File: src/rtl/piso_shift_register.sv
// Parallel-in serial-out shift register: captures a word on load and emits it
// MSB-first, one bit per enabled clock, with busy/done status flags.
module piso_shift_register #(
  parameter int WIDTH = 8
) (
  input  logic             clk,
  input  logic             nRST,
  input  logic             shift_enable,
  input  logic [WIDTH-1:0] data_in,
  input  logic             load,
  output logic             serial_out,
  output logic             busy,
  output logic             done
);

  localparam int CW = $clog2(WIDTH + 1);

  typedef enum logic {
    IDLE,
    LOADED
  } state_t;

  state_t           state_reg, state_next;
  logic [WIDTH-1:0] data, data_next;
  logic [CW-1:0]    count, count_next;
  logic             done_reg, done_next;

  always_ff @(posedge clk or negedge nRST) begin
    if (!nRST) begin
      state_reg <= IDLE;
      data      <= '0;
      count     <= '0;
      done_reg  <= 1'b0;
    end else begin
      state_reg <= state_next;
      data      <= data_next;
      count     <= count_next;
      done_reg  <= done_next;
    end
  end

  // Load wins over shift; a load while LOADED simply restarts the word.
  always_comb begin
    state_next = state_reg;
    data_next  = data;
    count_next = count;
    done_next  = done_reg;
    if (load) begin
      state_next = LOADED;
      data_next  = data_in;
      count_next = CW'(WIDTH);
      done_next  = 1'b0;
    end else if (shift_enable && state_reg == LOADED) begin
      data_next  = {data[WIDTH-2:0], 1'b0};
      count_next = count - CW'(1);
      if (count == CW'(1)) begin
        state_next = IDLE;
        done_next  = 1'b1;
      end
    end
  end

  assign serial_out = data[WIDTH-1];
  assign busy       = (state_reg == LOADED);
  assign done       = done_reg;

endmodule

File: config.mk
export PLATFORM = ihp-sg13g2
export DESIGN_NAME = piso_shift_register
export DESIGN_NICKNAME = d
export VERILOG_FILES = /design/src/rtl/piso_shift_register.sv
export SDC_FILE = /design/constraint.sdc
export NUM_CORES = 1
export LEC_CHECK = 0
export ABC_AREA = 1
export BUFFER_PORTS_ARGS = -buffer_cell sg13g2_buf_2
export CAP_MARGIN = 25
export CORE_AREA = 25 25 88 91
export DETAILED_ROUTE_END_ITERATION = 16
export DIE_AREA = 0 0 113 116
export GPL_ROUTABILITY_DRIVEN = 0
export GPL_TIMING_DRIVEN = 1
export PLACE_DENSITY_LB_ADDON = 0.08
export SETUP_SLACK_MARGIN = 0.2
export SYNTH_ARGS = -nofsm -noshare
export SYNTH_HDL_FRONTEND = slang
export SYNTH_SLANG_ARGS = --single-unit
File: constraint.sdc
create_clock -name clk -period 0.9 [get_ports clk]
set_clock_uncertainty 0.15 [all_clocks]
set_input_delay 0.045 -clock clk [delete_from_list [all_inputs] [get_ports clk]]
set_output_delay 0.045 -clock clk [all_outputs]
set_load 0.05 [all_outputs]
# After elaboration in Yosys (flattened, before gate mapping)
# Index checks and enable logic that the tools add are counted.
# word_totals
reg_bits,14
input_bits,12
out_inout_bits,3
wordCells,20
# classes
n_addsub,1
n_eq_ne,1
muxes,10
n_reduce_logical,4
# ops
op,n
$mux W8,2
$mux W4,2
$mux W1,6
$eq A4 B1 Y1 const B,1
$reduce_bool A2 Y1,2
$sub A4 B1 Y4 const B,1
$reduce_and A2 Y1,1
$logic_and A1 B1 Y1,1

# Logic depth before layout (Yosys ltp)
# Gate-level depths: netlist of the first run.
# logic_depth
ltp_word,4
depth_mapped,6
depth_no_buf,6

# Worst setup path after synthesis of the first run
# No wires, ideal clock.
# synth_timing
kind,register -> register
startpoint,register state_reg (netlist: busy)
endpoint,register state_reg (netlist: busy)
setup_ps,121
t_arrival_ps,722
required_ps,629
slack_ps,-93
path_stages_with_launch,6
period_less_slack_ps,993
cell_sequence,dfrbpq_1 > nand2_2 > inv_4 > nand3_1 > nand2_1 > nand2_1
# synth_between
elab_chain_len,3
# synth_lines
element,line,text
"start, declared",23,"state_t state_reg, state_next;"
"start signal, assigned",35,state_reg <= state_next;
$logic_and A1 B1 Y1,53,end else if (shift_enable && state_reg == LOADED) begin
$reduce_bool A2 Y1 (no line),-,
$reduce_and A2 Y1 (no line),-,
# Every way passes these cells.
# A chain may end at the register's enable or synchronous reset.

# Worst setup path in the final report of the first run
# layout_timing
startpoint,register state_reg (netlist: busy)
endpoint,register data[2]
# layout_between
elab_chain_len,2
# layout_lines
element,line,text
$logic_and A1 B1 Y1,53,
$reduce_bool A2 Y1 (no line),-,
"end signal, assigned",36,data <= data_next;
"end, declared",24,"logic [WIDTH-1:0] data, data_next;"
# Every way passes these cells.

==> results of run 1 <==
==> tightest hold or removal path, stage by stage <==
cell	delay, ps
buf_2	100
nand2_1	50
o21ai_1	50
==> power by group <==
part,total [W],switching [W],internal [W]
registers,0.000911,0.0000256,0.000885
logic,0.000181,0.0000928,0.0000881
clock network,0.000220,0.000140,0.0000799
total,0.00131,0.000258,0.00105
==> cell usage in the layout, fill, tap and decap left out <==
master	instances
dlygate4sd3_1	7
buf_2	16
inv_2	1
nand3_1	7
buf_1	10
o21ai_1	3
nor2_1	8
buf_8	3
nor3_1	4
nand2_2	7
buf_4	1
a22oi_1	2
dfrbpq_2	2
a21oi_1	5
nor2b_1	2
inv_4	2
nor2_2	3
dfrbpq_1	12
inv_1	5
nor3_2	1
nand2_1	12
==> kinds of logic after synthesis <==
logic type,Yosys count
AND/OR/NAND/NOR,44
flip-flops,14
AO/OA/AOI/OAI,10
buffers and inverters,9
==> per-stage QoR <==
stage / utilization (%) / hold slack, ps
detailed placement: 34.6 / 74.1
finish: 41.0 / -67.9
global route: 41.0 / -68.4
CTS: 40.4 / -74.3
global placement: 34.6 / 71.3
floorplan: - / -7.99
==> cell type report <==
type,instances,area share [%]
Clock buffer,4,2.09
Inverter,8,3.42
Multi-Input combinational cell,54,29.3
Sequential cell,14,41.9
Timing Repair Buffer,33,23.3
==> worst max-delay path by stage <==
stage | slack (ps) | start | endpoint | depth (start not counted)
after floorplan | 10 | busy | busy | 5
after global placement | 50 | busy | data[6] | 5
after detailed placement | 50 | busy | data[6] | 5
after CTS | 50 | busy | busy | 5
after global routing | 10 | busy | count[2] | 6
final | 50 | busy | data[2] | 4
==> repair_timing <==
action                                 4_1_cts  5_1_grt
resized for setup                           10        2
gates cloned                                 0        0
pin swaps                                    5        5
setup endpoints to repair                   17       17
endpoints found under the hold margin       16       12
setup buffers                                4        3
==> layer usage <==
layer   GRT usage (%)  up-vias  routed length (um)
Metal1              -      332                   -
Metal2           7.17      253                1500
Metal3           4.48        5                1030
Metal4              0        0                  15
Metal5              0        -                   0
==> out/qor.csv, run 1 <==
stage;metric;value;unit
run_status;outcome;finished, violations left;
run_status;violations;hold timing;
synth;ys_types;14;
placement;placed_area;1390;sq um
detailed_routing;firstDrtPassIters;4;
synth;avgSynthCellArea;15.6;sq um
sta;setup_viol;0;
synth;synth_warnings;1;
cells_and_area;nets;126;
flow_run;drv_cap;0;
critical_path;cp_cell_sequence;nand2_2 > buf_1 > nor3_1 > nor3_2;
synth;synth_nets;89;
synth;synth_area_leaders;dfrbpq_1 (57%), nand2_1 (9.7%), nor2_1 (6.7%);
critical_path;r2r_cells;4;
clock_network;cts_hold_buf;7;
clock_network;cts_tree;done;
sta;tightest_slew;142;ps
synth;synthMuxAreaShare;0;%
detailed_routing;via_per_inst;5.22;
floorplanning;placeableCoreArea;4010;sq um
cells_and_area;multi_input_area;483;sq um
synth;synth-simple-area-share;29.7;%
synth;synthTopCellsByCount;nand2_1 (16), dfrbpq_1 (14), nor2_1 (11), nand3_1 (7);
placement;dp.cells;95;
sta;slew_headroom;94.4;%
clock_network;cts-root-buf;buf_2;
clock_network;cts.sinks;14;
cells_and_area;regMostFlops;data;
min_path;hold_depth;3;
sta;drv_fanout;0;
grt;grt_pass1_wl;3990;um
synth;synth_compound_area_share;7.87;%
sta;finalSetupTns;0;ps
floorplanning;tap_cells;0;
grt;antenna_found_initial;0;
critical_path;cp-start-kind;flop;
grt;track_usage;2.85;%
detailed_routing;drc;0;
cells_and_area;fin_cells;113;
min_path;hold_end;data[0];
cells_and_area;antennaDiodeCount;0;
sta;max_freq;1180;MHz
floorplanning;core.rowCount;17;
critical_path;crit_family;simple AND/OR/NAND/NOR gates;
grt;gr-total-overflow;0;
critical_path;rrSetupSlack;50;ps
critical_path;arrival;780;ps
cells_and_area;largest_register_ffs;8;
synth;synth_xor_area_share;0;%
clock_network;clk_pin_slew_worst_paths;90;ps
synth;synth.most_common_cell;nand2_1;
synth;synth_top_area_share;57.3;%
cells_and_area;drive_above_1_share;31.9;%
synth;synth_comb_area_leader;simple AND/OR/NAND/NOR gates;
clock_network;clockBufferDepth;2;
sta;hold_viol;11;
synth;ys_ff_latch;14;
critical_path;rr_endpoint;data[2];
floorplanning;die_y;116;um
detailed_routing;avgRoutedWirePerCell;22.5;um
cells_and_area;syn2layout_area_growth;37.4;%
pwr;finalPower;0.00131;W
critical_path;path_buf_inv;1;
placement;portBuffers;14;
clock_network;clkLatencyLatePin;190;ps
synth;synth_top_area_cell;dfrbpq_1;
synth;netlist_instances;77;
sta;fin_crit_sh;94.0;%
cells_and_area;reg_top3;data: 8 flops, count: 4 flops;
pwr;power_leakage;155;nW
detailed_routing;ant_nets;0;
critical_path;cpMaxStageDelayCell;dfrbpq_2;
critical_path;slowest_delay;210;ps
synth;synth_area;1200;sq um
cells_and_area;regArea;689;sq um
detailed_routing;dr.first_iter.drc_count;32;
placement;dp_hpwl;1840;um
cells_and_area;fillers;265;
sta;layout_setup_ws;54.3;ps
clock_network;numCtsBuffers;3;
floorplanning;die_w;113;um
synth;synthFlopType;dfrbpq_1;
grt;grt_max_degree;9;
clock_network;htree_levels;1;
min_path;hold_start;load;
detailed_routing;vias;590;
critical_path;critPathKind;reg -> reg;
min_path;hp-class;in -> reg;
sta;grt_setup_unrepaired;true;
critical_path;end_kind;flop;
placement;pre_cts_slack;47.7;ps
floorplanning;die_area;13100;sq um
cells_and_area;final_area;1650;sq um
sta;final_max_slew_viol_count;0;
grt;grt_pass1_vias;636;
detailed_routing;wl;2540;um
pwr;ir_drop;5.86;mV
synth;ys_seq_area_share;57.3;%
floorplanning;io_pins;15;
sta;whs;-67.9;ps
critical_path;cp_data_required_time;840;ps
critical_path;critPathMaxFanout;4;
pwr;power_density;797;nW/um^2
floorplanning;start_util;29.9;%
critical_path;r2r_start;busy;
sta;period_needed;846;ps
No activity file was read; power rests on OpenSTA's default activity.
==> run 2, diff against run 1 <==
--- a/config.mk
+++ b/config.mk
@@ -14,6 +14,7 @@
 export GPL_ROUTABILITY_DRIVEN = 0
 export GPL_TIMING_DRIVEN = 1
 export PLACE_DENSITY_LB_ADDON = 0.08
+export RECOVER_POWER = 25
 export SETUP_SLACK_MARGIN = 0.2
 export SYNTH_ARGS = -nofsm -noshare
 export SYNTH_HDL_FRONTEND = slang
==> out/qor.csv, run 2 (same netlist as run 1, synthesis figures left out) <==
stage;metric;value;unit;change
cells_and_area;regMostFlops;data;;unchanged
sta;drv_fanout;0;;unchanged
pwr;netSwitchingFraction;19.7;%;about the same
cells_and_area;regArea;689;sq um;unchanged
cells_and_area;fillers;264;;was 265
placement;pre_cts_slack;47.7;ps;unchanged
floorplanning;tap_cells;0;;unchanged
clock_network;cts_hold_buf;7;;unchanged
flow_run;drv_cap;0;;unchanged
grt;grt_max_degree;9;;unchanged
min_path;hold_depth;3;;unchanged
detailed_routing;ant_nets;0;;unchanged
detailed_routing;wl;2540;um;about the same
detailed_routing;via_per_inst;5.23;;was 5.22
pwr;p_comb_share;13.8;%;about the same
detailed_routing;vias;591;;was 590
floorplanning;die_y;116;um;unchanged
min_path;hp-class;in -> reg;;unchanged
critical_path;r2r_cells;4;;unchanged
floorplanning;core.rowCount;17;;unchanged
floorplanning;die_w;113;um;unchanged
clock_network;numCtsBuffers;3;;unchanged
detailed_routing;firstDrtPassIters;4;;unchanged
detailed_routing;dr.first_iter.drc_count;32;;unchanged
critical_path;critPathMaxFanout;4;;unchanged
critical_path;worstSetupStartpoint;busy;;unchanged
cells_and_area;multi_input_area;483;sq um;unchanged
pwr;power_density;797;nW/um^2;about the same
floorplanning;placeableCoreArea;4010;sq um;unchanged
grt;grt_pass1_wl;3990;um;unchanged
cells_and_area;antennaDiodeCount;0;;unchanged
critical_path;r2r_start;busy;;unchanged
sta;max_freq;1180;MHz;about the same
cells_and_area;utilization;41.0;%;about the same
grt;track_usage;2.85;%;unchanged
clock_network;clkLatencyLatePin;190;ps;about the same
cells_and_area;drive_above_1_share;31.0;%;was 31.9%
sta;slew_headroom;90.0;%;was 94.4%
detailed_routing;avgRoutedWirePerCell;22.5;um;about the same
placement;dp_hpwl;1840;um;unchanged
floorplanning;io_pins;15;;unchanged
clock_network;clk_pin_slew_worst_paths;90;ps;about the same
run_status;outcome;finished, violations left;;unchanged
sta;layout_setup_ws;54.2;ps;was 54.3 ps
cells_and_area;syn2layout_area_growth;37.3;%;was 37.4%
sta;finalSetupTns;0;ps;unchanged
pwr;p_int;0.00105;W;about the same
cells_and_area;largest_register_ffs;8;;unchanged
critical_path;end_kind;flop;;unchanged
sta;fin_crit_sh;94.0;%;about the same
sta;hold_viol;4;;was 11
critical_path;arrival;780;ps;about the same
grt;gr-total-overflow;0;;unchanged
grt;antenna_found_initial;0;;unchanged
placement;portBuffers;14;;unchanged
run_status;violations;hold timing;;unchanged
cells_and_area;final_common_cell;buf_2;;unchanged
floorplanning;die_area;13100;sq um;unchanged
pwr;ir_drop;5.86;mV;about the same
clock_network;cts-root-buf;buf_2;;unchanged
clock_network;cts_tree;done;;unchanged
pwr;clock_power_share;16.8;%;about the same
min_path;hold_start;load;;unchanged
sta;whs;-67.8;ps;was -67.9 ps
sta;tightest_slew;251;ps;was 142 ps
clock_network;clockBufferDepth;2;;unchanged
cells_and_area;final_cell_mix;buf_2 (15), nand2_1 (12), dfrbpq_1 (12);;was buf_2 (16), nand2_1 (12), dfrbpq_1 (12)
clock_network;htree_levels;1;;unchanged
sta;final_max_slew_viol_count;0;;unchanged
pwr;power_leakage;155;nW;about the same
cells_and_area;fin_cells;113;;unchanged
cells_and_area;reg_top3;data: 8 flops, count: 4 flops;;unchanged
cells_and_area;final_area;1640;sq um;was 1650 sq um
placement;placed_area;1390;sq um;unchanged
sta;grt_setup_unrepaired;true;;unchanged
grt;grt_pass1_vias;636;;unchanged
cells_and_area;nets;126;;unchanged
sta;setup_viol;0;;unchanged
pwr;switchingPower;0.000258;W;about the same
sta;period_needed;846;ps;about the same
clock_network;cts.sinks;14;;unchanged
critical_path;critPathKind;reg -> reg;;unchanged
critical_path;cp_data_required_time;840;ps;about the same
floorplanning;start_util;29.9;%;unchanged
detailed_routing;drc;0;;unchanged
pwr;power_frac_seq;69.5;%;was 69.4%
placement;dp.cells;95;;unchanged
critical_path;cp-start-kind;flop;;unchanged
run 2: layer usage:
layer	global-route usage, %	wire (um)	vias to the layer above
Metal1	-	-	332
Metal2	7.17	1500	254
Metal3	4.48	1030	5
Metal4	0	15	0
Metal5	0	0	-
run 2: worst paths after layout:
check,end,slack [ps]
max,data[2],50
max in group asynchronous,count[2],390
min,data[0],-70
min in group asynchronous,data[5],80
max reg2reg,data[2],50
min reg2reg,count[3],160
run 2: critical path, cell delays in order (launching register included):
cell and delay (ps):
dfrbpq_2 210, nand2_2 90, buf_1 110, nor3_1 130
nor3_2 60
run 2: power by group through the flow:
| stage | clock [W] | sequential, W | combinational (W) |
|---|---|---|---|
| 2_1_floorplan | 0 | 0.000933 | 0.0000771 |
| 3_3_place_gp | 0 | 0.000926 | 0.000147 |
| 3_5_place_dp | 0 | 0.000926 | 0.000147 |
| 4_1_cts | 0.000222 | 0.000910 | 0.000178 |
| 5_1_grt | 0.000247 | 0.000914 | 0.000199 |
| 6_report | 0.000220 | 0.000911 | 0.000180 |
run 2: final cells by class:
type | count | share of cell area, %
flip-flops and latches | 14 | 41.9
multi-input cells | 54 | 29.4
repair buffers | 33 | 23.2
inverters | 8 | 3.42
clock buffers | 4 | 2.10
run 2: what timing repair did:
item                                    CTS  global route
endpoints found under the setup margin   17            17
setup buffers                             4             3
cloned                                    0             0
pin swaps                                 5             5
endpoints found under the hold margin    16            12
gates resized for setup                  10             2
run 2: metrics by stage:
stage | hold WS, ps | total power, W
6_report | -67.8 | 0.00131
5_1_grt | -68.4 | 0.00136
4_1_cts | -74.3 | 0.00131
2_1_floorplan | -7.99 | 0.00101
3_5_place_dp | 74.1 | 0.00107
3_3_place_gp | 71.3 | 0.00107
